The PDK used here is ASAP7 with modified .lib files: the timing, capacitance and power values were changed, while the .lef, .gds and wire RC files are unchanged. All results below are for the modified .lib, and differ from what the original PDK gives.

## src/rtl/snake_pkg.sv

```systemverilog
// Shared constants, types and helpers for the snake input path.
package snake_pkg;

  localparam int unsigned DIR_W  = 2;
  localparam int unsigned BYTE_W = 8;

  localparam logic [DIR_W-1:0] DIR_RIGHT = 2'b00;
  localparam logic [DIR_W-1:0] DIR_LEFT  = 2'b01;
  localparam logic [DIR_W-1:0] DIR_UP    = 2'b10;
  localparam logic [DIR_W-1:0] DIR_DOWN  = 2'b11;

  localparam logic [BYTE_W-1:0] KEY_ESC   = 8'h1B;
  localparam logic [BYTE_W-1:0] KEY_LBRKT = 8'h5B;
  localparam logic [BYTE_W-1:0] KEY_SPACE = 8'h20;

  typedef enum logic [1:0] {
    ST_IDLE     = 2'd0,
    ST_GOT_ESC  = 2'd1,
    ST_GOT_BRKT = 2'd2
  } parse_state_e;

  typedef struct packed {
    logic             valid;
    logic [DIR_W-1:0] dir;
  } dir_cmd_t;

  // Opposite directions share bit 1 and differ in bit 0.
  function automatic logic is_reverse(input logic [DIR_W-1:0] a, input logic [DIR_W-1:0] b);
    return (a[1] == b[1]) && (a[0] != b[0]);
  endfunction

  // WASD letter (either case) to direction.
  function automatic dir_cmd_t wasd_to_cmd(input logic [BYTE_W-1:0] b);
    dir_cmd_t c;
    c.valid = 1'b1;
    c.dir   = DIR_RIGHT;
    case (b)
      8'h77, 8'h57: c.dir = DIR_UP;
      8'h61, 8'h41: c.dir = DIR_LEFT;
      8'h73, 8'h53: c.dir = DIR_DOWN;
      8'h64, 8'h44: c.dir = DIR_RIGHT;
      default:      c.valid = 1'b0;
    endcase
    return c;
  endfunction

  // Final byte of an ANSI arrow sequence to direction.
  function automatic dir_cmd_t arrow_to_cmd(input logic [BYTE_W-1:0] b);
    dir_cmd_t c;
    c.valid = 1'b1;
    c.dir   = DIR_RIGHT;
    case (b)
      8'h41:   c.dir = DIR_UP;
      8'h42:   c.dir = DIR_DOWN;
      8'h43:   c.dir = DIR_RIGHT;
      8'h44:   c.dir = DIR_LEFT;
      default: c.valid = 1'b0;
    endcase
    return c;
  endfunction

endpackage

```

## src/rtl/snake_key_decoder_if.sv

```systemverilog
// Byte-in / turn-out handshake bundle of the key decoder.
interface snake_key_decoder_if;
  import snake_pkg::*;

  logic              rx_valid;
  logic [BYTE_W-1:0] rx_data;
  logic [DIR_W-1:0]  cur_dir;
  logic              dir_valid;
  logic [DIR_W-1:0]  dir;
  logic              dir_ready;
  logic              paused;
  logic              seq_err;

  modport master (
    output rx_valid, rx_data, cur_dir, dir_ready,
    input  dir_valid, dir, paused, seq_err
  );

  modport slave (
    input  rx_valid, rx_data, cur_dir, dir_ready,
    output dir_valid, dir, paused, seq_err
  );

endinterface

```

## src/rtl/snake_dir_fifo.sv

```systemverilog
// Small first-word-fall-through queue of 2-bit commands with registered flags/head.
module snake_dir_fifo
  import snake_pkg::*;
#(
  parameter int unsigned DEPTH = 2
) (
  input  logic             clk,
  input  logic             rstn,
  input  logic             push,
  input  logic [DIR_W-1:0] push_data,
  input  logic             pop,
  output logic             full,
  output logic             empty,
  output logic [DIR_W-1:0] head,
  output logic [DIR_W-1:0] tail_c
);

  localparam int unsigned AW = (DEPTH > 1) ? $clog2(DEPTH) : 1;
  localparam int unsigned CW = $clog2(DEPTH + 1);

  logic [DIR_W-1:0] mem_q [DEPTH];
  logic [AW-1:0]    rd_q, wr_q, rd_n, wr_n;
  logic [CW-1:0]    cnt_q, cnt_n;
  logic             do_push, do_pop;
  logic [DIR_W-1:0] head_n;

  // Next pointers/count; push into a full queue only when the head leaves the same cycle.
  always_comb begin
    do_pop  = pop && !empty;
    do_push = push && (!full || do_pop);
    rd_n    = rd_q;
    wr_n    = wr_q;
    cnt_n   = cnt_q;
    if (do_pop)  rd_n = rd_q + AW'(1);
    if (do_push) wr_n = wr_q + AW'(1);
    case ({do_push, do_pop})
      2'b10:   cnt_n = cnt_q + CW'(1);
      2'b01:   cnt_n = cnt_q - CW'(1);
      default: cnt_n = cnt_q;
    endcase
    head_n = (do_push && (rd_n == wr_q)) ? push_data : mem_q[rd_n];
    tail_c = mem_q[wr_q - AW'(1)];
  end

  // Storage, pointers and registered status/head.
  always_ff @(posedge clk) begin
    if (!rstn) begin
      rd_q  <= '0;
      wr_q  <= '0;
      cnt_q <= '0;
      full  <= 1'b0;
      empty <= 1'b1;
      head  <= '0;
      for (int i = 0; i < int'(DEPTH); i++) mem_q[i] <= '0;
    end else begin
      rd_q  <= rd_n;
      wr_q  <= wr_n;
      cnt_q <= cnt_n;
      full  <= (cnt_n == CW'(DEPTH));
      empty <= (cnt_n == '0);
      head  <= head_n;
      if (do_push) mem_q[wr_q] <= push_data;
    end
  end

endmodule

```

## src/rtl/snake_key_decoder.sv

```systemverilog
// UART byte stream to validated snake turn commands, with pause toggle.
module snake_key_decoder
  import snake_pkg::*;
#(
  parameter int unsigned CLK_HZ         = 25000000,
  parameter int unsigned ESC_TIMEOUT_US = 2000,
  parameter int unsigned DEPTH          = 2
) (
  input logic          clk,
  input logic          rstn,
  snake_key_decoder_if.slave bus
);

  localparam longint unsigned TO_CYC_L = (64'(ESC_TIMEOUT_US) * 64'(CLK_HZ)) / 64'd1000000;
  localparam int unsigned     TO_CYC   = (TO_CYC_L < 64'd1) ? 1 : 32'(TO_CYC_L);
  localparam int unsigned     CNT_W    = $clog2(TO_CYC + 1);

  parse_state_e     state_q, state_n;
  logic [CNT_W-1:0] cnt_q, cnt_n;
  logic             cand_vld_q, cand_vld_n;
  logic [DIR_W-1:0] cand_q, cand_n;
  logic             paused_q, paused_n;
  logic             seq_err_q, seq_err_n;
  dir_cmd_t         key_cmd, arrow_cmd;

  logic             push, pop;
  logic             fifo_full, fifo_empty;
  logic [DIR_W-1:0] fifo_head, fifo_tail_c, ref_dir;

  // Parser state register.
  always_ff @(posedge clk) begin
    if (!rstn) begin
      state_q    <= ST_IDLE;
      cnt_q      <= '0;
      cand_vld_q <= 1'b0;
      cand_q     <= '0;
      paused_q   <= 1'b0;
      seq_err_q  <= 1'b0;
    end else begin
      state_q    <= state_n;
      cnt_q      <= cnt_n;
      cand_vld_q <= cand_vld_n;
      cand_q     <= cand_n;
      paused_q   <= paused_n;
      seq_err_q  <= seq_err_n;
    end
  end

  // Parser next state: WASD/space in IDLE, ESC '[' X sequences with inter-byte timeout.
  always_comb begin
    state_n    = state_q;
    cnt_n      = cnt_q;
    cand_vld_n = 1'b0;
    cand_n     = cand_q;
    paused_n   = paused_q;
    seq_err_n  = 1'b0;
    key_cmd    = wasd_to_cmd(bus.rx_data);
    arrow_cmd  = arrow_to_cmd(bus.rx_data);
    case (state_q)
      ST_IDLE: begin
        cnt_n = '0;
        if (bus.rx_valid) begin
          if (bus.rx_data == KEY_ESC) begin
            state_n = ST_GOT_ESC;
          end else if (bus.rx_data == KEY_SPACE) begin
            paused_n = !paused_q;
          end else if (key_cmd.valid) begin
            cand_vld_n = 1'b1;
            cand_n     = key_cmd.dir;
          end
        end
      end
      ST_GOT_ESC, ST_GOT_BRKT: begin
        if (bus.rx_valid) begin
          cnt_n = '0;
          if (bus.rx_data == KEY_ESC) begin
            state_n = ST_GOT_ESC;
          end else if ((state_q == ST_GOT_ESC) && (bus.rx_data == KEY_LBRKT)) begin
            state_n = ST_GOT_BRKT;
          end else if ((state_q == ST_GOT_BRKT) && arrow_cmd.valid) begin
            state_n    = ST_IDLE;
            cand_vld_n = 1'b1;
            cand_n     = arrow_cmd.dir;
          end else begin
            state_n   = ST_IDLE;
            seq_err_n = 1'b1;
          end
        end else if (cnt_q >= CNT_W'(TO_CYC - 1)) begin
          state_n   = ST_IDLE;
          cnt_n     = '0;
          seq_err_n = 1'b1;
        end else begin
          cnt_n = cnt_q + CNT_W'(1);
        end
      end
      default: state_n = ST_IDLE;
    endcase
  end

  // Turn filter against the newest queued turn (or the live head direction when empty).
  always_comb begin
    ref_dir = fifo_empty ? bus.cur_dir : fifo_tail_c;
    pop     = bus.dir_ready && !fifo_empty;
    push    = cand_vld_q && !paused_q && (cand_q != ref_dir) &&
              !is_reverse(cand_q, ref_dir) && (!fifo_full || pop);
  end

  snake_dir_fifo #(.DEPTH(DEPTH)) u_fifo (
    .clk       (clk),
    .rstn      (rstn),
    .push      (push),
    .push_data (cand_q),
    .pop       (pop),
    .full      (fifo_full),
    .empty     (fifo_empty),
    .head      (fifo_head),
    .tail_c    (fifo_tail_c)
  );

  assign bus.dir_valid = !fifo_empty;
  assign bus.dir       = fifo_head;
  assign bus.paused    = paused_q;
  assign bus.seq_err   = seq_err_q;

endmodule

```

## src/flat_wrapper.sv

```systemverilog
// flat-port wrapper written by rule: the top's interface ports become plain ports
module snake_key_decoder_flat import snake_pkg::*;
#(
  parameter int unsigned CLK_HZ         = 25000000,
  parameter int unsigned ESC_TIMEOUT_US = 2000,
  parameter int unsigned DEPTH          = 2
)
  (clk, rstn, bus_rx_valid, bus_rx_data, bus_cur_dir, bus_dir_ready, bus_dir_valid, bus_dir, bus_paused, bus_seq_err);
  snake_key_decoder_if bus_i ();
  input logic clk;
  input logic rstn;
  input wire logic [$bits(bus_i.rx_valid)-1:0] bus_rx_valid;
  input wire logic [$bits(bus_i.rx_data)-1:0] bus_rx_data;
  input wire logic [$bits(bus_i.cur_dir)-1:0] bus_cur_dir;
  input wire logic [$bits(bus_i.dir_ready)-1:0] bus_dir_ready;
  output wire logic [$bits(bus_i.dir_valid)-1:0] bus_dir_valid;
  output wire logic [$bits(bus_i.dir)-1:0] bus_dir;
  output wire logic [$bits(bus_i.paused)-1:0] bus_paused;
  output wire logic [$bits(bus_i.seq_err)-1:0] bus_seq_err;
  assign bus_i.rx_valid = bus_rx_valid;
  assign bus_i.rx_data = bus_rx_data;
  assign bus_i.cur_dir = bus_cur_dir;
  assign bus_i.dir_ready = bus_dir_ready;
  assign bus_dir_valid = bus_i.dir_valid;
  assign bus_dir = bus_i.dir;
  assign bus_paused = bus_i.paused;
  assign bus_seq_err = bus_i.seq_err;
  snake_key_decoder #(.CLK_HZ(CLK_HZ), .ESC_TIMEOUT_US(ESC_TIMEOUT_US), .DEPTH(DEPTH)) u_core (.clk(clk), .rstn(rstn), .bus(bus_i));
endmodule
```

## config.mk

```make
export PLATFORM = asap7
export DESIGN_NAME = snake_key_decoder_flat
export DESIGN_NICKNAME = d
export VERILOG_FILES = /design/src/rtl/snake_pkg.sv /design/src/rtl/snake_key_decoder_if.sv /design/src/rtl/snake_dir_fifo.sv /design/src/rtl/snake_key_decoder.sv /design/src/flat_wrapper.sv
export SDC_FILE = /design/constraint.sdc
export NUM_CORES = 1
export LEC_CHECK = 0
export ABC_CLOCK_PERIOD_IN_PS = 870
export BUFFER_PORTS_ARGS = -buffer_cell BUFx2_ASAP7_75t_R
export CORE_MARGIN = 2
export CORE_UTILIZATION = 60
export CORNER = TC
export CTS_CLUSTER_DIAMETER = 15
export DETAILED_ROUTE_END_ITERATION = 7
export GPL_TIMING_DRIVEN = 0
export PLACE_DENSITY_LB_ADDON = 0.1
export SLEW_MARGIN = 40
export SYNTH_ARGS = -nofsm -noshare
export SYNTH_HDL_FRONTEND = slang
export SYNTH_SLANG_ARGS = --single-unit
export TC_NLDM_LIB_FILES = /design/modified/asap7sc7p5t_AO_RVT_TT_nldm_211120.lib /design/modified/asap7sc7p5t_INVBUF_RVT_TT_nldm_220122.lib /design/modified/asap7sc7p5t_OA_RVT_TT_nldm_211120.lib /design/modified/asap7sc7p5t_SIMPLE_RVT_TT_nldm_211120.lib /design/modified/asap7sc7p5t_SEQ_RVT_TT_nldm_220123.lib
```

## constraint.sdc

```tcl
# times in ps, capacitances in fF
create_clock -name clk -period 870 [get_ports clk]
set_input_delay 174 -clock clk [delete_from_list [all_inputs] [get_ports clk]]
set_output_delay 174 -clock clk [all_outputs]
set_load 1 [all_outputs]
```

## asap7_excerpts/config.mk

```make
# Excerpt of asap7/config.mk
# The design's config.mk overrides what is set with ?=.
export DONT_USE_CELLS          = *x1p*_ASAP7* *xp*_ASAP7*
export DONT_USE_CELLS          += SDF* ICG*
export IO_PLACER_H             ?= M4
export IO_PLACER_V             ?= M5
export MIN_ROUTING_LAYER       ?= M2
export MIN_CLK_ROUTING_LAYER   ?= M4
export MAX_ROUTING_LAYER       ?= M7
```

## asap7_excerpts/tech.lef

```lef
# Excerpt of asap7/lef/asap7_tech_1x_201209.lef
LAYER M2
  TYPE ROUTING ;
  DIRECTION HORIZONTAL ;
  WIDTH 0.018 ;
  PITCH 0.045 0.036 ;
END M2
LAYER M3
  TYPE ROUTING ;
  DIRECTION VERTICAL ;
  PITCH 0.036 ;
  WIDTH 0.018 ;
END M3
LAYER M4
  TYPE ROUTING ;
  DIRECTION HORIZONTAL ;
  PITCH 0.048 ;
  WIDTH 0.024 ;
END M4
LAYER M5
  TYPE ROUTING ;
  DIRECTION VERTICAL ;
  PITCH 0.048 ;
  WIDTH 0.024 ;
END M5
LAYER M6
  TYPE ROUTING ;
  DIRECTION HORIZONTAL ;
  PITCH 0.064 ;
  WIDTH 0.032 ;
END M6
LAYER M7
  TYPE ROUTING ;
  DIRECTION VERTICAL ;
  PITCH 0.064 ;
  WIDTH 0.032 ;
  TYPE ROUTING ;
  DIRECTION VERTICAL ;
END M7
# Excerpt of asap7/lef/asap7sc7p5t_28_R_1x_220121a.lef
SITE asap7sc7p5t
  CLASS CORE ;
  SIZE 0.054 BY 0.270 ;
END asap7sc7p5t
```

## asap7_excerpts/setRC.tcl

```tcl
# Excerpt of asap7/setRC.tcl
# Resistance in kohm and capacitance in fF, per um of wire. Final timing uses extracted values instead.
set_layer_rc -layer M2 -resistance 4.62311E-02 -capacitance 1.84542E-01
set_layer_rc -layer M3 -resistance 3.63251E-02 -capacitance 1.53955E-01
set_layer_rc -layer M4 -resistance 2.03083E-02 -capacitance 1.89434E-01
set_layer_rc -layer M5 -resistance 1.93005E-02 -capacitance 1.71593E-01
set_layer_rc -layer M6 -resistance 1.18619E-02 -capacitance 1.76146E-01
set_layer_rc -layer M7 -resistance 1.25311E-02 -capacitance 1.47030E-01
set_wire_rc -signal -resistance 3.23151E-02 -capacitance 1.73323E-01
set_wire_rc -clock -resistance 5.13971E-02 -capacitance 1.44549E-01
```

## asap7_excerpts/modified/cells.lib

```liberty
/* modified .lib (not the original values) */
/* An excerpt, not the whole library; the values are the modified ones that the flow read. It holds,
   for a selection of cell families, the type with the most total area after synthesis of run 1. It
   also covers part of the worst setup path after layout of run 1. Some of that path's arcs have
   their delay table, with only the index points near the path's slews and loads. Of an arc's
   conditions, only those that set its delay on the path are kept. The other tables are samples, cut
   to their first index points. All files have the units and conditions of the first. Other cells,
   attributes and tables are omitted. */
/* /design/modified/asap7sc7p5t_AO_RVT_TT_nldm_211120.lib (modified) */
library (asap7sc7p5t_AO_RVT_TT_nldm_211120) {
  delay_model : table_lookup;
  capacitive_load_unit (1,ff);
  leakage_power_unit : "1pW";
  time_unit : "1ps";
  voltage_unit : "1V";
  input_threshold_pct_fall : 50;
  input_threshold_pct_rise : 50;
  nom_voltage : 0.7;
  output_threshold_pct_fall : 50;
  output_threshold_pct_rise : 50;
  slew_lower_threshold_pct_fall : 10;
  slew_lower_threshold_pct_rise : 10;
  slew_upper_threshold_pct_fall : 90;
  slew_upper_threshold_pct_rise : 90;
  lu_table_template (delay_template_7x7_x1) {
    variable_1 : input_net_transition;
    variable_2 : total_output_net_capacitance;
  }
  power_lut_template (power_template_7x7_x1) {
    variable_1 : input_transition_time;
    variable_2 : total_output_net_capacitance;
  }
  cell (AO21x1_ASAP7_75t_R) {
    area : 0.08748;
    leakage_power () {
      value : 111.626;
    }
    pin (Y) {
      direction : output;
      function : "(A1 * A2) + (B)";
      timing () {
        related_pin : "A1";
        timing_sense : positive_unate;
        timing_type : combinational;
        cell_rise (delay_template_7x7_x1) {
          index_1 ("5, 10");
          index_2 ("0.72, 1.44, 2.88");
          values ( \
            "22.7185, 27.1775, 35.2801", \
            "24.228, 28.6849, 36.7801" \
          );
        }
      }
      internal_power () {
        related_pin : "B";
        when : "(!A1 * !A2)";
        rise_power (power_template_7x7_x1) {
          index_1 ("5, 10, 20");
          index_2 ("0.72, 1.44, 2.88");
          values ( \
            "0.0525574, 0.0546655, 0.0563914", \
            "0.0503942, 0.0523832, 0.0541726", \
            "0.0482747, 0.049951, 0.052209" \
          );
        }
      }
    }
    pin (A1) {
      direction : input;
      capacitance : 0.43926;
    }
    pin (A2) {
      direction : input;
      capacitance : 0.450316;
    }
    pin (B) {
      direction : input;
      capacitance : 0.450882;
    }
  }
}
/* /design/modified/asap7sc7p5t_INVBUF_RVT_TT_nldm_220122.lib (modified) */
library (asap7sc7p5t_INVBUF_RVT_TT_nldm_211120) {
  lu_table_template (delay_template_7x7_x1) {
    variable_1 : input_net_transition;
    variable_2 : total_output_net_capacitance;
  }
  cell (BUFx2_ASAP7_75t_R) {
    area : 0.0729;
    leakage_power () {
      value : 130.969;
    }
    pin (Y) {
      direction : output;
      function : "A";
      timing () {
        related_pin : "A";
        timing_sense : positive_unate;
        timing_type : combinational;
        cell_rise (delay_template_7x7_x1) {
          index_1 ("5, 10");
          index_2 ("1.44, 2.88, 5.76");
          values ( \
            "17.6533, 21.1095, 27.3377", \
            "19.5063, 22.89, 29.2323" \
          );
        }
      }
    }
    pin (A) {
      direction : input;
      capacitance : 0.400709;
    }
  }
  cell (INVx1_ASAP7_75t_R) {
    area : 0.04374;
    leakage_power () {
      value : 35.2996;
    }
    pin (Y) {
      direction : output;
      function : "!A";
      timing () {
        related_pin : "A";
        timing_sense : negative_unate;
        timing_type : combinational;
        cell_rise (delay_template_7x7_x1) {
          index_1 ("5, 10");
          index_2 ("0.72, 1.44");
          values ( \
            "9.32465, 13.2857", \
            "11.7441, 15.6815" \
          );
        }
      }
    }
    pin (A) {
      direction : input;
      capacitance : 0.452547;
    }
  }
}
/* /design/modified/asap7sc7p5t_OA_RVT_TT_nldm_211120.lib (modified) */
library (asap7sc7p5t_OA_RVT_TT_nldm_211120) {
  lu_table_template (delay_template_7x7_x1) {
    variable_1 : input_net_transition;
    variable_2 : total_output_net_capacitance;
  }
  cell (OA211x2_ASAP7_75t_R) {
    area : 0.11664;
    leakage_power () {
      value : 104.574;
    }
    pin (Y) {
      direction : output;
      function : "(A1 * B * C) + (A2 * B * C)";
      timing () {
        related_pin : "A1";
        timing_sense : positive_unate;
        timing_type : combinational;
        cell_rise (delay_template_7x7_x1) {
          index_1 ("5, 10");
          index_2 ("1.44, 2.88, 5.76");
          values ( \
            "22.9233, 26.5714, 32.6623", \
            "24.1511, 27.8038, 33.8875" \
          );
        }
      }
    }
    pin (A1) {
      direction : input;
      capacitance : 0.400235;
    }
    pin (A2) {
      direction : input;
      capacitance : 0.423865;
    }
    pin (B) {
      direction : input;
      capacitance : 0.322926;
    }
    pin (C) {
      direction : input;
      capacitance : 0.331652;
    }
  }
}
/* /design/modified/asap7sc7p5t_SIMPLE_RVT_TT_nldm_211120.lib (modified) */
library (asap7sc7p5t_SIMPLE_RVT_TT_nldm_211120) {
  lu_table_template (delay_template_7x7_x1) {
    variable_1 : input_net_transition;
    variable_2 : total_output_net_capacitance;
  }
  power_lut_template (power_template_7x7_x1) {
    variable_1 : input_transition_time;
    variable_2 : total_output_net_capacitance;
  }
  cell (AND2x4_ASAP7_75t_R) {
    area : 0.1458;
    pin (Y) {
      direction : output;
      function : "(A * B)";
      timing () {
        related_pin : "B";
        timing_sense : positive_unate;
        timing_type : combinational;
        cell_rise (delay_template_7x7_x1) {
          index_1 ("5, 10, 20");
          index_2 ("2.88, 5.76");
          values ( \
            "23.3445, 27.8353", \
            "25.2236, 29.6989", \
            "29.2214, 33.6852" \
          );
        }
      }
    }
    pin (A) {
      direction : input;
      capacitance : 1.0535;
    }
    pin (B) {
      direction : input;
      capacitance : 1.01601;
    }
  }
  cell (AND3x1_ASAP7_75t_R) {
    area : 0.08748;
    leakage_power () {
      value : 65.494;
    }
    pin (Y) {
      direction : output;
      function : "(A * B * C)";
      internal_power () {
        related_pin : "C";
        rise_power (power_template_7x7_x1) {
          index_1 ("5, 10");
          index_2 ("0.72, 1.44");
          values ( \
            "0.0721123, 0.075258", \
            "0.069741, 0.0727425" \
          );
        }
      }
    }
    pin (A) {
      direction : input;
      capacitance : 0.607448;
    }
    pin (B) {
      direction : input;
      capacitance : 0.569605;
    }
    pin (C) {
      direction : input;
      capacitance : 0.568859;
    }
  }
  cell (NAND2x1_ASAP7_75t_R) {
    area : 0.08748;
    leakage_power () {
      value : 53.8289;
    }
    pin (Y) {
      direction : output;
      function : "(!A) + (!B)";
      timing () {
        related_pin : "A";
        timing_sense : negative_unate;
        timing_type : combinational;
        cell_rise (delay_template_7x7_x1) {
          index_1 ("5, 10");
          index_2 ("0.72, 1.44, 2.88");
          values ( \
            "16.0845, 20.679, 29.6403", \
            "18.7434, 23.4887, 32.4201" \
          );
        }
      }
    }
    pin (A) {
      direction : input;
      capacitance : 0.841656;
    }
    pin (B) {
      direction : input;
      capacitance : 0.841781;
    }
  }
  cell (NOR2x1_ASAP7_75t_R) {
    area : 0.08748;
    leakage_power () {
      value : 64.009;
    }
    pin (Y) {
      direction : output;
      function : "(!A * !B)";
      timing () {
        related_pin : "A";
        timing_sense : negative_unate;
        timing_type : combinational;
        cell_rise (delay_template_7x7_x1) {
          index_1 ("5, 10, 20");
          index_2 ("0.72, 1.44");
          values ( \
            "14.434, 18.7974", \
            "16.7724, 21.1703", \
            "20.4852, 25.3788" \
          );
        }
      }
    }
    pin (A) {
      direction : input;
      capacitance : 0.700952;
    }
    pin (B) {
      direction : input;
      capacitance : 0.712026;
    }
  }
  cell (OR3x1_ASAP7_75t_R) {
    area : 0.08748;
    leakage_power () {
      value : 75.0777;
    }
    pin (Y) {
      direction : output;
      function : "(A) + (B) + (C)";
    }
    pin (A) {
      direction : input;
      capacitance : 0.538273;
    }
    pin (B) {
      direction : input;
      capacitance : 0.503286;
    }
    pin (C) {
      direction : input;
      capacitance : 0.503547;
    }
  }
  cell (OR4x1_ASAP7_75t_R) {
    area : 0.10206;
    pin (Y) {
      direction : output;
      function : "(A) + (B) + (C) + (D)";
      timing () {
        related_pin : "A";
        timing_sense : positive_unate;
        timing_type : combinational;
        cell_fall (delay_template_7x7_x1) {
          index_1 ("20, 40, 80, 160");
          index_2 ("1.44, 2.88");
          values ( \
            "44.4068, 51.913", \
            "50.909, 58.3565", \
            "60.9951, 68.9434", \
            "76.1228, 83.9323" \
          );
        }
      }
      timing () {
        related_pin : "D";
        timing_sense : positive_unate;
        timing_type : combinational;
        cell_fall (delay_template_7x7_x1) {
          index_1 ("20, 40");
          index_2 ("1.44, 2.88, 5.76");
          values ( \
            "49.736, 57.2568, 69.8485", \
            "53.6124, 61.0951, 73.6829" \
          );
        }
      }
    }
    pin (A) {
      direction : input;
      capacitance : 0.542519;
    }
    pin (B) {
      direction : input;
      capacitance : 0.502188;
    }
    pin (C) {
      direction : input;
      capacitance : 0.498477;
    }
    pin (D) {
      direction : input;
      capacitance : 0.516181;
    }
  }
  cell (OR4x2_ASAP7_75t_R) {
    area : 0.11664;
    pin (Y) {
      direction : output;
      function : "(A) + (B) + (C) + (D)";
      timing () {
        related_pin : "D";
        timing_sense : positive_unate;
        timing_type : combinational;
        cell_fall (delay_template_7x7_x1) {
          index_1 ("20, 40, 80");
          index_2 ("1.44, 2.88, 5.76");
          values ( \
            "55.1147, 60.4751, 68.9382", \
            "58.9479, 64.3222, 72.7572", \
            "65.3223, 70.7983, 79.3773" \
          );
        }
      }
    }
    pin (A) {
      direction : input;
      capacitance : 0.540769;
    }
    pin (B) {
      direction : input;
      capacitance : 0.501935;
    }
    pin (C) {
      direction : input;
      capacitance : 0.498975;
    }
    pin (D) {
      direction : input;
      capacitance : 0.514822;
    }
  }
  cell (OR5x1_ASAP7_75t_R) {
    area : 0.11664;
    pin (Y) {
      direction : output;
      function : "(A) + (B) + (C) + (D) + (E)";
      timing () {
        related_pin : "E";
        timing_sense : positive_unate;
        timing_type : combinational;
        cell_fall (delay_template_7x7_x1) {
          index_1 ("20, 40");
          index_2 ("1.44, 2.88");
          values ( \
            "60.3526, 68.6517", \
            "64.0511, 72.3385" \
          );
        }
      }
    }
    pin (A) {
      direction : input;
      capacitance : 0.470162;
    }
    pin (B) {
      direction : input;
      capacitance : 0.427397;
    }
    pin (C) {
      direction : input;
      capacitance : 0.425885;
    }
    pin (D) {
      direction : input;
      capacitance : 0.426459;
    }
    pin (E) {
      direction : input;
      capacitance : 0.460409;
    }
  }
  cell (XOR2x2_ASAP7_75t_R) {
    area : 0.16038;
    leakage_power () {
      value : 229.723;
    }
    pin (Y) {
      direction : output;
      function : "(A * !B) + (!A * B)";
      timing () {
        related_pin : "B";
        timing_sense : negative_unate;
        timing_type : combinational;
        when : "A";
        cell_rise (delay_template_7x7_x1) {
          index_1 ("20, 40");
          index_2 ("1.44, 2.88");
          values ( \
            "45.2873, 49.8354", \
            "52.3388, 56.9659" \
          );
        }
      }
    }
    pin (A) {
      direction : input;
      capacitance : 0.920837;
    }
    pin (B) {
      direction : input;
      capacitance : 0.972031;
    }
  }
}
/* /design/modified/asap7sc7p5t_SEQ_RVT_TT_nldm_220123.lib (modified) */
library (asap7sc7p5t_SEQ_RVT_TT_nldm_220123) {
  lu_table_template (delay_template_7x7) {
    variable_1 : input_net_transition;
    variable_2 : total_output_net_capacitance;
  }
  power_lut_template (passive_power_template_7x1) {
    variable_1 : input_transition_time;
  }
  cell (DFFHQNx1_ASAP7_75t_R) {
    area : 0.2916;
    leakage_power () {
      value : 179.195;
    }
    pin (QN) {
      direction : output;
      function : "IQN";
      timing () {
        related_pin : "CLK";
        timing_sense : non_unate;
        timing_type : rising_edge;
        cell_fall (delay_template_7x7) {
          index_1 ("10, 20, 40");
          index_2 ("2.88, 5.76");
          values ( \
            "89.2042, 107.471", \
            "94.0128, 112.285", \
            "102.286, 120.561" \
          );
        }
      }
    }
    pin (CLK) {
      direction : input;
      capacitance : 0.446252;
      internal_power () {
        when : "(!D * !QN)";
        fall_power (passive_power_template_7x1) {
          index_1 ("5, 10");
          values ( \
            "0.510715, 0.50766" \
          );
        }
      }
    }
    pin (D) {
      direction : input;
      capacitance : 0.525293;
    }
    ff (IQN,IQNN) {
      clocked_on : "CLK";
      next_state : "!D";
    }
  }
}
```

The following results are with the modified .lib, not the original.
* Yosys cells after proc, flatten, opt, wreduce, memory -nomap -nowiden
Memories as Yosys holds them, arrays and structs flattened. A register that Yosys moved wholly into a read port is not among the register bits. Index checks and enable logic that the tools add are counted.
Storage, ports and cells: output and inout bits 5, register bits 29, word-level logic and storage cells 129, memory bits (writable) 4, memories 1
Memory list:
- u_core.u_fifo.mem_q | words 2, width 2, read ports 2, clocked after memory_dff 1, wr ports 2, line snake_dir_fifo.sv:21 | logic [DIR_W-1:0] mem_q [DEPTH];
Operators by class: $lt $le $gt $ge 1, reductions and logical operators 31, $add $sub $neg 6, muxes and demuxes 47, bitwise gates (word level) 1, eq/ne operators 31
Operators by type and width (count):
- 8-bit by 7-bit equality test with 1-bit output, second input constant | 11
- 16-bit 2-to-1 mux | 2
- 2-bit 2-to-1 mux | 16
- 16-bit case mux with 2 select lines | 1
- 1-bit 2-to-1 mux | 22
- 16-bit by 1-bit adder with 16-bit output, second input constant | 1
- 16-bit >= comparator, second input constant | 1
- 2-bit inequality test, second input constant | 6
- 2-bit case mux with 2 select lines | 3
- 2-bit case mux with 3 select lines | 2
- 1-bit logical AND | 10
- 2-bit OR reduction | 5
- 9-bit AND reduction | 1
- 8-bit by 5-bit equality test with 1-bit output, second input constant | 1
- 8-bit by 6-bit equality test with 1-bit output, second input constant | 1
- 8-bit OR reduction | 1
- 2-bit equality test, second input constant | 3
- 2-bit by 1-bit inequality test with 1-bit output, second input constant | 3
- 1-bit logical NOT | 5
- 2-bit by 1-bit equality test with 1-bit output, second input constant | 2
- 2-bit logical NOT | 2
- 4-bit AND reduction | 1
- 4-bit OR reduction | 1
- 3-bit by 2-bit inequality test with 1-bit output, second input constant | 1
- 13 further kinds | 15

* Depth between registers and ports, before layout
Gate-level depths: netlist of run 1. An unclocked memory read counts as a cell.
word-level depth 14, gate-level depth with buffers 9

* Cells and area by module
A second synthesis of run 1 with hierarchy kept.
Second synthesis, totals: cell total of the unflattened synthesis 248, area, all modules 31.070 µm²
By module, submodules not included:
- snake_key_decoder | times used 1, cells an instance 168, area an instance 21.185 µm²
- snake_dir_fifo | times used 1, cells an instance 80, area an instance 9.885 µm²

* Worst setup path before layout of run 1
Ideal clock, no wire load.
kind input-to-reg, from input port bus_rx_data[1], to register u_core.cand_q[0], stages 7, data required time 839.7 ps, setup time 30.3 ps, data arrival time 409.2 ps, slack 430.5 ps, path buffers 1, path through BUFx2 XOR2x2 AO22x1 AO21x1 AND5x1 AND3x1 AO21x1
On the way: cells in the longest elaborated chain, start to end 8, elaborated cells between the ends (all ways) 40, classes of those cells eq/ne: 19; mux: 13; reduce/logical: 8
Ends and longest elaborated chain:
- start, declared | line flat_wrapper.sv:13 | input wire logic [$bits(bus_i.rx_data)-1:0] bus_rx_data;
- 8-bit by 7-bit equality test with 1-bit output (on tied branches) | line snake_pkg.sv:37, snake_pkg.sv:52
- 2-bit OR reduction
- 2-bit case mux with 3 select lines | line snake_pkg.sv:37 | case (b)
- 2-bit 2-to-1 mux | line snake_key_decoder.sv:67 | end else if (key_cmd.valid) begin
- 2-bit 2-to-1 mux | line snake_key_decoder.sv:65 | end else if (bus.rx_data == KEY_SPACE) begin
- 2-bit 2-to-1 mux | line snake_key_decoder.sv:63 | if (bus.rx_data == KEY_ESC) begin
- 2-bit 2-to-1 mux | line snake_key_decoder.sv:62 | if (bus.rx_valid) begin
- 2-bit case mux with 2 select lines | line snake_key_decoder.sv:59 | case (state_q)
- end signal, assigned | line snake_key_decoder.sv:43 | cand_q <= cand_n;
- end, declared | line snake_key_decoder.sv:21 | logic [DIR_W-1:0] cand_q, cand_n;
Parallel ways exist; a longest one is shown, timed or not. The select of a mux whose other input is x is not followed. A chain may end at the register's enable or synchronous reset.

* Final worst setup path of run 1
from register u_core.cnt_q[0], to register u_core.cnt_q[14]
On the way: cells in the longest elaborated chain, start to end 4, elaborated cells between the ends (all ways) 5, classes of those cells add/sub: 1; order compare: 1; mux: 3
Ends and longest elaborated chain:
- start, declared | line snake_key_decoder.sv:19 | logic [CNT_W-1:0] cnt_q, cnt_n;
- start signal, assigned | line snake_key_decoder.sv:41 | cnt_q <= cnt_n;
- 16-bit by 1-bit adder with 16-bit output / 16-bit >= comparator (equally long branches) | line snake_key_decoder.sv:93, snake_key_decoder.sv:88
- 16-bit 2-to-1 mux * | line snake_key_decoder.sv:88 | end else if (cnt_q >= CNT_W'(TO_CYC - 1)) begin
- 16-bit 2-to-1 mux * | line snake_key_decoder.sv:74 | if (bus.rx_valid) begin
- 16-bit case mux with 2 select lines * | line snake_key_decoder.sv:59
Mark *: on every way between the ends. The rest lies on a longest branch, timed or not.

* Cells and area after synthesis of run 1, for the excerpt's cell types
Cells by type:
- DFFHQNx1 | count 35, area of all instances 10.206 µm²
- AND3x1 | count 20, area of all instances 1.750 µm²
- AO21x1 | count 17, area of all instances 1.487 µm²
- XOR2x2 | count 9, area of all instances 1.443 µm²
- OA211x2 | count 12, area of all instances 1.400 µm²
- NAND2x1 | count 14, area of all instances 1.225 µm²
- NOR2x1 | count 14, area of all instances 1.225 µm²
- INVx1 | count 23, area of all instances 1.006 µm²
- BUFx2 | count 12, area of all instances 0.875 µm²
- OR3x1 | count 10, area of all instances 0.875 µm²
- OR4x1 | count 5, area of all instances 0.510 µm²
- OR5x1 | count 2, area of all instances 0.233 µm²
- AND2x4 | count 1, area of all instances 0.146 µm²
- OR4x2 | count 1, area of all instances 0.117 µm²
- types not in the excerpt (16) | count 64, area of all instances 7.246 µm²
- all cells | count 239, area of all instances 29.743 µm²

* Worst setup path after layout of run 1, arc by arc
Extracted parasitics: loads include the wires, and delays are computed at the effective capacitance, not at the whole load.
Start of the path: kind reg-to-reg, clock arrival at the launching flip-flop 49.7 ps
Arcs:
- DFFHQNx1 | timing arc CLK->QN, edges rise->fall, wire delay to the input 0.0 ps, slew at the input 30.8 ps, fanout 4, output load 3.15 fF, cell delay 100.1 ps
- OR4x1 | timing arc A->Y, edges fall->fall, wire delay to the input 0.2 ps, slew at the input 54.7 ps, fanout 4, output load 2.26 fF, cell delay 58.8 ps
- OR5x1 | timing arc E->Y, edges fall->fall, wire delay to the input 0.2 ps, slew at the input 29.6 ps, fanout 3, output load 2.24 fF, cell delay 66.6 ps
- OR4x2 | timing arc D->Y, edges fall->fall, wire delay to the input 0.2 ps, slew at the input 32.0 ps, fanout 5, output load 3.70 fF, cell delay 64.9 ps
- OR4x1 | timing arc D->Y, edges fall->fall, wire delay to the input 0.7 ps, slew at the input 30.1 ps, fanout 3, output load 2.77 fF, cell delay 58.4 ps
- XOR2x2 | timing arc B->Y, edges fall->rise, wire delay to the input 0.5 ps, slew at the input 33.8 ps, fanout 1, output load 1.07 fF, cell delay 48.9 ps
- AND2x4 | timing arc B->Y, edges rise->rise, wire delay to the input 0.1 ps, slew at the input 14.3 ps, fanout 1, output load 0.55 fF, cell delay 23.3 ps
End of the path: data arrival time 472.8 ps, data required time 907.6 ps, slack 434.8 ps

The following results are with the modified .lib, not the original.
==> metrics.md, run 1 <==
| Metric | Value |
|---|---|
| Worst-Margin Slew | `83.1 ps` |
| Crit end category | `flop` |
| Pin count of the biggest net entering global routing | `12` |
| Fin cells | `310` |
| Clk Tree Root Cell | `BUFx2` |
| Worst r2r path cells | `6` |
| Post-DRT Antenna Nets | `0` |
| FP Rows | `25` |
| Setup TNS | `0 ps` |
| TritonCTS clock tree | `built` |
| DR DRC count | `0` |
| Hold depth | `2` |
| Post-cts resize count | `0` |
| Vias | `2024` |
| Main flop type after synthesis | `DFFHQNx1` |
| Pleak | `24.7 nW` |
| Crit-path max FO | `5` |
| Nets | `273` |
| Die Height | `11.0 um` |
| Antenna cells | `0` |
| Detailed Route WL | `450 um` |
| CTS H-tree lvls | `2` |
| Crit path max-delay cell type | `DFFHQNx1` |
| Clk buf depth | `2` |
| Worst Path Required | `908 ps` |
| Placed cells | `302` |
| Clock latency on the worst-skew pair | `51 ps` |
| Power per cell area | `2420 nW/um^2` |
| Drt via density | `6.53` |
| Tcrit/Tclk final | `50.0%` |
| Fraction of layout instances using a drive strength above 1 | `36.5%` |
| First-pass GRT wire length | `787 um` |
| Final Max Slew Viols | `0` |
| Gp weighted congestion | `0.547` |
| Worst-path cell chain | `OR4x1 > OR5x1 > OR4x2 > OR4x1 > XOR2x2 > AND2x4` |
| Setup Fix Bufs, Post-CTS | `0` |
| Number of distinct library cells after synthesis | `30` |
| Die Area | `122 um^2` |
| Hold bufs inserted after CTS | `0` |
| DRT iter0 DRCs | `23` |
| Post-synth ARST share | `0%` |
| Chip width | `11.0 um` |
| Synth area leader | `DFFHQNx1` |
| Clock skew | `5.06 ps` |
| Fill cells | `258` |
| Max incr delay on CP | `100 ps` |
| Starting Density | `63.3%` |
| Relative slew margins | `74.0%` |
| Mapped Area | `29.7 um^2` |
| Final hold viol count | `0` |
| Top cell by count, worst path | `OR4x1` |
| Final Critical Period | `435 ps` |
| # setup viols final | `0` |
| Total CTS buffers | `5` |
| CP Launch Type | `flop` |
| Sequential fraction of the synthesis area | `34.3%` |
| MaxCap Viol Count | `0` |
| Top post-synthesis cells by area | `DFFHQNx1, AND3x1, AND2x2` |
| Avg Cell Area, Syn | `0.124 um^2` |
| Core area | `47.0 um^2` |
| Ys Warns | `1` |
| RSZ-0062 raised after global routing | `no` |
| Worst-path clk slew | `34 ps` |
| DRT Pass-1 Iters | `2` |
| Max Clk Rate | `2300 MHz` |
| Worst Path Arrival | `473 ps` |
| P&R area growth vs syn | `10.0%` |
| Drt wl/cell | `1.45 um` |
| Global Route Usage Sum | `4.76%` |
| Worst min path class | `reg -> reg` |
| Clock Sinks | `35` |
| Io pins | `19` |
| Max IR drop VDD | `0.000600 V` |
| Total gr overflow | `0` |
| Post-DP HPWL | `361 um` |
| CP Class | `reg -> reg` |
| Status | `completed` |
| Syn_nets | `253` |
| Yosys reg bits | `35` |
| Mapped Cells | `239` |
| Port Buf Inserts | `13` |
| Share of the synthesized area in the top cell type | `34.3%` |
| Vias in the first global route | `1808` |
==> synthesized netlist by cell type, drive strengths merged (6+ instances only) <==
cell type   n
AND2       18
AND3       21
AO21       17
BUF        14
DFFHQN     35
INV        23
NAND2      14
NOR2       14
OA211      12
OAI21       8
OR2         7
OR3        10
OR4         6
XNOR2       7
XOR2        9
==> placed cells by master, fill, tap and decap left out <==
| master | instances |
|---|---|
| OR5x1 | 2 |
| AND4x1 | 4 |
| AND2x4 | 1 |
| NAND3x1 | 2 |
| OAI21x1 | 8 |
| BUFx2 | 30 |
| INVx1 | 24 |
| BUFx6f | 2 |
| XOR2x2 | 9 |
| OR2x4 | 1 |
| AND5x1 | 5 |
| AO21x1 | 17 |
| NOR2x1 | 14 |
| AND2x2 | 17 |
| OR4x1 | 5 |
| INVx5 | 1 |
| AO22x1 | 1 |
| AND3x2 | 1 |
| XNOR2x2 | 7 |
| OR3x1 | 10 |
| INVx3 | 1 |
| OA211x2 | 12 |
| AOI211x1 | 1 |
| DFFHQNx1 | 35 |
| AOI21x1 | 2 |
| OR4x2 | 1 |
| OA21x2 | 5 |
| OR2x2 | 6 |
| AO33x2 | 1 |
| NOR3x1 | 1 |
| NAND2x1 | 14 |
| AND3x1 | 20 |
==> through the flow <==
stage	instance area (um^2)	hold slack [ps]	util, %	setup slack (ps)	total power, mW
floorplan	29.7	87.7	-	430	0.0585
global placement	32.1	91.9	68.4	421	0.0607
detailed placement	32.1	92.5	68.4	420	0.0609
CTS	32.7	91.1	69.6	436	0.0797
global route	32.7	92.9	69.6	425	0.0819
finish	32.7	90.7	69.6	435	0.0791
==> final timing paths <==
| path | start | to | slack [ps] |
|---|---|---|---|
| min | u_core.cnt_q[10]$_SDFFE_PN0P_ | u_core.cnt_q[10]$_SDFFE_PN0P_ | 91 |
| max | u_core.cnt_q[0]$_SDFFE_PN0P_ | u_core.cnt_q[14]$_SDFFE_PN0P_ | 435 |
| min reg2reg | u_core.cnt_q[10]$_SDFFE_PN0P_ | u_core.cnt_q[10]$_SDFFE_PN0P_ | 91 |
| max reg2reg | u_core.cnt_q[0]$_SDFFE_PN0P_ | u_core.cnt_q[14]$_SDFFE_PN0P_ | 435 |
==> sequential cells by signal (all words and copies together), names as in the netlist, 2 cells and up <==
register and flops:
u_core.cnt_q 16, u_core.u_fifo.head 2, u_core.u_fifo.cnt_q 2, u_core.u_fifo.mem_q 4, u_core.state_q 2, u_core.cand_q 2
==> final cells by class <==
type | instances | area [um^2] | share of cell area, %
Clock inverter | 3 | 0.219 | 0.668
Buffer | 14 | 1.17 | 3.56
Tap cell | 50 | 1.46 | 4.45
Inverter | 23 | 1.01 | 3.07
Sequential cell | 35 | 10.2 | 31.2
Multi-Input combinational cell | 167 | 17.4 | 53.1
Clock buffer | 5 | 0.365 | 1.11
Timing Repair Buffer | 13 | 0.948 | 2.90
==> routing by layer <==
layer	GRT usage (%)	wire [um]	vias to the layer above
M7	0	0	-
M1	-	-	858
M5	1.51	13	0
M2	10.6	199	1078
M3	8.90	204	75
M6	0	0	0
M4	2.19	33	13
==> worst max-delay path: cells and delay by family (launching register included) <==
kind	cells	cell delay, ps
and+or+nand+nor	5	272
DFF	1	100
xor gates and xnor gates	1	49
==> power breakdown <==
part	internal (mW)	switching (mW)	total, mW
registers	0.0445	0.00131	0.0458
clock network	0.00503	0.0151	0.0202
logic	0.00613	0.00701	0.0132
total	0.0557	0.0235	0.0791
==> logic make-up (layout without fill, tap and decap cells) <==
family / count (synthesis) / count (layout) / share of synthesized area (%)
AO/OA/AOI/OAI: 47 / 47 / 16.9
XOR/XNOR: 16 / 16 / 8.63
buffers and inverters: 37 / 58 / 7.30
flip-flops: 35 / 35 / 34.3
AND/OR/NAND/NOR: 104 / 104 / 32.9
Note: power is estimated with default switching activity, not from simulation.
==> run 2: changes to the inputs <==
Settings changed: ABC_CLOCK_PERIOD_IN_PS 870 to 440.
Clock period 870 ps to 440 ps, I/O delays scaled along.
The following results are with the modified .lib, not the original.
==> run 2 against run 1 <==
  * Cell count increased by 1.3%
  * Sequential share of layout area decreased by 0.33 points
  * First-iteration DRC count rose by 17%
  * Setup slack worse by 420 ps
  * Via count grew 1.5%
  * Critical endpoint unchanged
  * Largest cell class unchanged
==> metrics.md, run 2 (same netlist as run 1, synthesis figures left out) <==
| Metric | Value |
|---|---|
| Status | `completed (unchanged)` |
| Clock Sinks | `35 (unchanged)` |
| GR Layer Usage M3 | `8.90% (unchanged)` |
| Io pins | `19 (unchanged)` |
| DRT iter0 DRCs | `27 (was 23)` |
| Clock latency on the worst-skew pair | `51 ps (about the same)` |
| Tcrit/Tclk final | `97.1% (was 50.0%)` |
| Worst Path Required | `477 ps (was 908 ps)` |
| Commonest non-fill, non-tap cells in the layout | `DFFHQNx1, BUFx2, INVx1 (unchanged)` |
| Commonest non-fill, non-tap cell in the layout | `DFFHQNx1 (unchanged)` |
| P&R area growth vs syn | `11.2% (was 10.0%)` |
| Drt wl/cell | `1.45 um (about the same)` |
| Max IR drop VDD | `0.00118 V (was 0.000600 V)` |
| Final hold viol count | `0 (unchanged)` |
| Setup TNS | `0 ps (unchanged)` |
| Total CTS buffers | `5 (unchanged)` |
| Clock skew | `4.90 ps (was 5.06 ps)` |
| Post-DP HPWL | `361 um (unchanged)` |
| Fraction of layout instances using a drive strength above 1 | `37.5% (was 36.5%)` |
| DRT Pass-1 Iters | `2 (unchanged)` |
| Worst min path class | `in -> reg (was reg -> reg)` |
| Die Height | `11.0 um (unchanged)` |
| Fill cells | `257 (was 258)` |
| Power per cell area | `4720 nW/um^2 (was 2420 nW/um^2)` |
| Register with the most flip-flops | `u_core.cnt_q (unchanged)` |
| CTS H-tree lvls | `2 (unchanged)` |
| GRT M2 Usage | `10.6% (unchanged)` |
| Worst-path clk slew | `33 ps (was 34 ps)` |
| CP Class | `reg -> reg (unchanged)` |
| Hold bufs inserted after CTS | `0 (unchanged)` |
| Crit-path max FO | `5 (unchanged)` |
| Final Power | `0.156 mW (was 0.0791 mW)` |
| # setup viols final | `0 (unchanged)` |
| DR DRC count | `0 (unchanged)` |
| Global Route Usage Sum | `4.76% (unchanged)` |
| MaxCap Viol Count | `0 (unchanged)` |
| Max Clk Rate | `2340 MHz (was 2300 MHz)` |
| Core area | `47.0 um^2 (unchanged)` |
| Drt via density | `6.54 (was 6.53)` |
| Clk Tree Root Cell | `BUFx2 (unchanged)` |
| Die Area | `122 um^2 (unchanged)` |
| Gp weighted congestion | `0.547 (unchanged)` |
| CP Launch Type | `flop (unchanged)` |
| Worst-Margin Slew | `83.6 ps (was 83.1 ps)` |
| Max reg flops | `16 (unchanged)` |
| Hold Crit Start | `bus_rx_valid (was u_core.cnt_q[10]$_SDFFE_PN0P_)` |
| Crit path from | `u_core.cnt_q[2]$_SDFFE_PN0P_ (was u_core.cnt_q[0]$_SDFFE_PN0P_)` |
| Clk buf depth | `2 (unchanged)` |
| Total gr overflow | `0 (unchanged)` |
| Post-DRT Antenna Nets | `0 (unchanged)` |
| Post-cts resize count | `0 (unchanged)` |
| RSZ-0062 raised after global routing | `no (unchanged)` |
| Multi-input gate area | `17.4 um^2 (unchanged)` |
| Most Used Layer, Global Route | `M2 (unchanged)` |
| Launch point of the worst reg-to-reg path | `u_core.cnt_q[2]$_SDFFE_PN0P_ (was u_core.cnt_q[0]$_SDFFE_PN0P_)` |
| FP Rows | `25 (unchanged)` |
| Final Max Slew Viols | `0 (unchanged)` |
| Vias in the first global route | `1808 (unchanged)` |
| First-pass GRT wire length | `787 um (unchanged)` |
| Pleak | `25.5 nW (was 24.7 nW)` |
| Starting Density | `63.3% (unchanged)` |
| GRT M4 Usage | `2.19% (unchanged)` |
| TritonCTS clock tree | `built (unchanged)` |
| Crit end category | `flop (unchanged)` |
| Port Buf Inserts | `13 (unchanged)` |
| Largest regs | `u_core.cnt_q (16), u_core.u_fifo.mem_q (4) (unchanged)` |
| Vias | `2054 (was 2024)` |
| Register area | `10.2 um^2 (unchanged)` |
| Pin count of the biggest net entering global routing | `12 (unchanged)` |
| Final Critical Period | `427 ps (was 435 ps)` |
| Worst Path Arrival | `465 ps (was 473 ps)` |
| Antenna cells | `0 (unchanged)` |
| Nets | `277 (was 273)` |
| Chip width | `11.0 um (unchanged)` |
| Detailed Route WL | `455 um (was 450 um)` |
| Relative slew margins | `73.9% (was 74.0%)` |
## run 2: cell count changes in the layout (fill, tap and decap cells not counted), sizes merged
cell,previous run,this run
BUF,32,36
## run 2: critical path: stages, from the launching register on
cell and delay (ps):
DFFHQNx1 92, OR4x1 58, OR5x1 67, OR4x2 65, OR4x1 59, XOR2x2 49, AND2x4 23
## run 2: area by class of cell
class | instances | share of cell area, %
clock buffers | 5 | 1.10
inverters | 23 | 3.04
well taps | 50 | 4.41
flip-flops and latches | 35 | 30.9
plain buffers | 14 | 3.53
repair buffers | 17 | 3.92
clock inverters | 3 | 0.661
multi-input cells | 167 | 52.5
## run 2: metal layers
metal | part of all wire (%) | vias up | routed length (um)
M1 | - | 866 | -
M3 | 46 | 73 | 209
M4 | 7.5 | 13 | 34
M7 | 0 | - | 0
M6 | 0 | 0 | 0
M2 | 44 | 1102 | 198
M5 | 2.9 | 0 | 13
## run 2: power by group
part	internal, mW	switching, mW
Combinational	0.0121	0.0139
Sequential	0.0880	0.00258
Clock	0.00994	0.0297
## run 2: per-stage QoR
step / hold slack [ps] / setup WS, ps / instance area (um^2) / util (%) / cells
floorplan: 87.7 / 21.2 / 29.7 / - / 239
global placement: 91.9 / 5.96 / 32.1 / 68.4 / 302
detailed placement: 92.5 / 4.01 / 32.1 / 68.4 / 302
CTS: 74.8 / 5.82 / 32.7 / 69.6 / 310
global route: 72.3 / 4.04 / 33.1 / 70.4 / 314
finish: 77.6 / 12.5 / 33.1 / 70.4 / 314
## run 2: worst paths after layout
check	end	cells past startpoint	slack, ps
worst max-delay path	u_core.cnt_q[14]$_SDFFE_PN0P_	6	13
worst min-delay path	u_core.bus.seq_err$_SDFF_PN0_	3	78
worst max register to register	u_core.cnt_q[14]$_SDFFE_PN0P_	6	13
worst min register to register	u_core.cnt_q[10]$_SDFFE_PN0P_	2	90
## run 2: repair_timing
action	4_1_cts	5_1_grt
endpoints found under the setup margin	0	1
setup buffers	0	4
endpoints found under the hold margin	0	0
==> run 3: changes to the inputs <==
Settings changed: CTS_BUF_LIST set to BUFx8_ASAP7_75t_R, RECOVER_POWER set to 25.
The following results are with the modified .lib, not the original.
==> run 3 against run 2 <==
  * Non-clock buffer count fell by 2
  * Maximum frequency rose by 0.30%
  * Sequential share of layout area fell by 0.31 points
  * Setup slack improved by 1.3 ps
  * Sequential cell count did not move
  * Routed wire length fell by 0.22%
  * Clock skew fell by 2.9 ps
  * Via count rose by 0.58%
==> metrics.md, run 3 (same netlist as run 1, synthesis figures left out) <==
| Metric | Value |
|---|---|
| Pleak | `26.0 nW (was 25.5 nW)` |
| RSZ-0062 raised after global routing | `no (unchanged)` |
| Largest regs | `u_core.cnt_q (16), u_core.u_fifo.mem_q (4) (unchanged)` |
| Drt via density | `6.62 (was 6.54)` |
| Crit path max-delay cell type | `DFFHQNx1 (unchanged)` |
| Final hold viol count | `0 (unchanged)` |
| Post-cts resize count | `0 (unchanged)` |
| Clock Sinks | `35 (unchanged)` |
| Placed cells | `302 (unchanged)` |
| Drt wl/cell | `1.46 um (was 1.45 um)` |
| Clock skew | `1.97 ps (was 4.90 ps)` |
| Hold bufs inserted after CTS | `0 (unchanged)` |
| Clock latency on the worst-skew pair | `47 ps (was 51 ps)` |
| TritonCTS clock tree | `built (unchanged)` |
| CP Class | `reg -> reg (unchanged)` |
| Register with the most flip-flops | `u_core.cnt_q (unchanged)` |
| Top cell by count, worst path | `OR4x1 (unchanged)` |
| Fill cells | `258 (was 257)` |
| Worst-Margin Slew | `83.1 ps (was 83.6 ps)` |
| Worst min path class | `in -> reg (unchanged)` |
| Vias in the first global route | `1812 (was 1808)` |
| Max reg flops | `16 (unchanged)` |
| Total CTS buffers | `5 (unchanged)` |
| Worst-path cell chain | `OR4x1 > OR5x1 > OR4x2 > OR4x1 > XOR2x2 > AND2x4 (unchanged)` |
| Register area | `10.2 um^2 (unchanged)` |
| Global Route Usage Sum | `4.76% (unchanged)` |
| Final Max Slew Viols | `0 (unchanged)` |
| DR DRC count | `0 (unchanged)` |
| First-pass GRT wire length | `790 um (was 787 um)` |
| Detailed Route WL | `454 um (was 455 um)` |
| CTS H-tree lvls | `2 (unchanged)` |
| Relative slew margins | `74.0% (was 73.9%)` |
| Clk buf depth | `2 (unchanged)` |
| Gp weighted congestion | `0.547 (unchanged)` |
| Total gr overflow | `0 (unchanged)` |
| Nets | `275 (was 277)` |
| Die Height | `11.0 um (unchanged)` |
| Worst Path Required | `472 ps (was 477 ps)` |
| Port Buf Inserts | `13 (unchanged)` |
| Antenna cells | `0 (unchanged)` |
| Starting Density | `63.3% (unchanged)` |
| Commonest non-fill, non-tap cell in the layout | `DFFHQNx1 (unchanged)` |
| CP Launch Type | `flop (unchanged)` |
| Max IR drop VDD | `0.00176 V (was 0.00118 V)` |
| FP Rows | `25 (unchanged)` |
| Worst Path Arrival | `458 ps (was 465 ps)` |
| Final Critical Period | `426 ps (was 427 ps)` |
| Status | `completed (unchanged)` |
| Io pins | `19 (unchanged)` |
| Max Clk Rate | `2350 MHz (was 2340 MHz)` |
| Crit-path max FO | `5 (unchanged)` |
| Commonest non-fill, non-tap cells in the layout | `DFFHQNx1, BUFx2, INVx1 (unchanged)` |
| Crit end category | `flop (unchanged)` |
| Core area | `47.0 um^2 (unchanged)` |
| Fin cells | `312 (was 314)` |
| Tcrit/Tclk final | `96.9% (was 97.1%)` |
| Worst-path clk slew | `15 ps (was 33 ps)` |
| Fraction of layout instances using a drive strength above 1 | `37.0% (was 37.5%)` |
| # setup viols final | `0 (unchanged)` |
| Pin count of the biggest net entering global routing | `12 (unchanged)` |
| Multi-input gate area | `17.4 um^2 (unchanged)` |
| Die Area | `122 um^2 (unchanged)` |
| DRT Pass-1 Iters | `2 (unchanged)` |
| MaxCap Viol Count | `0 (unchanged)` |
| Setup TNS | `0 ps (unchanged)` |
| DRT iter0 DRCs | `23 (was 27)` |
| Power per cell area | `5310 nW/um^2 (was 4720 nW/um^2)` |
| Chip width | `11.0 um (unchanged)` |
| Vias | `2066 (was 2054)` |
| Post-DP HPWL | `361 um (unchanged)` |
| Setup Fix Bufs, Post-CTS | `0 (unchanged)` |
| Clk Tree Root Cell | `BUFx8 (was BUFx2)` |
| P&R area growth vs syn | `12.4% (was 11.2%)` |
| Max incr delay on CP | `88 ps (was 92 ps)` |
| Post-DRT Antenna Nets | `0 (unchanged)` |
run 3: cell count changes in the layout (fill, tap and decap cells not counted):
cell and delta:
BUFx2 -5, BUFx3 -2, BUFx8 +5
run 3: layer usage:
layer	GRT usage, %	routed length, um	vias up
M7	0	0	-
M6	0	0	0
M5	1.51	12	0
M4	1.99	37	12
M3	8.90	209	90
M2	10.8	195	1102
M1	-	-	862
run 3: cell type report:
cell class,instances,area share (%)
Inverter,23,3.01
Timing Repair Buffer,15,3.36
Sequential cell,35,30.5
Tap cell,50,4.36
Clock buffer,5,2.62
Buffer,14,3.49
Multi-Input combinational cell,167,52.0
Clock inverter,3,0.654
run 3: stage by stage:
step,hold slack [ps],instance area (um^2),power [mW],setup WS [ps],util (%)
after global routing,87.3,33.4,0.183,4.56,71.1
after global placement,91.9,32.1,0.120,5.96,68.4
after detailed placement,92.5,32.1,0.120,4.01,68.4
after floorplan,87.7,29.7,0.116,21.2,-
after CTS,86.5,33.2,0.179,10.2,70.7
final,87.8,33.4,0.177,13.8,71.1
run 3: power by group:
| group | switching [mW] | internal [mW] |
|---|---|---|
| clock | 0.0310 | 0.0288 |
| combinational | 0.0138 | 0.0121 |
| sequential | 0.00254 | 0.0891 |
run 3: final timing paths:
kind	endpoint	startpoint	slack, ps	depth (start not counted)
setup / recovery	u_core.cnt_q[14]$_SDFFE_PN0P_	u_core.cnt_q[1]$_SDFFE_PN0P_	14	6
hold / removal	u_core.bus.paused$_SDFFE_PN0P_	bus_rx_valid	88	4
setup reg to reg	u_core.cnt_q[14]$_SDFFE_PN0P_	u_core.cnt_q[1]$_SDFFE_PN0P_	14	6
hold reg to reg	u_core.cnt_q[10]$_SDFFE_PN0P_	u_core.cnt_q[10]$_SDFFE_PN0P_	92	2
run 3: worst max-delay path: cells and delay by family (launching register included):
| kind | cells | cell delay, ps |
|---|---|---|
| flip-flops | 1 | 88 |
| XOR/XNOR | 1 | 49 |
| AND/OR/NAND/NOR | 5 | 272 |
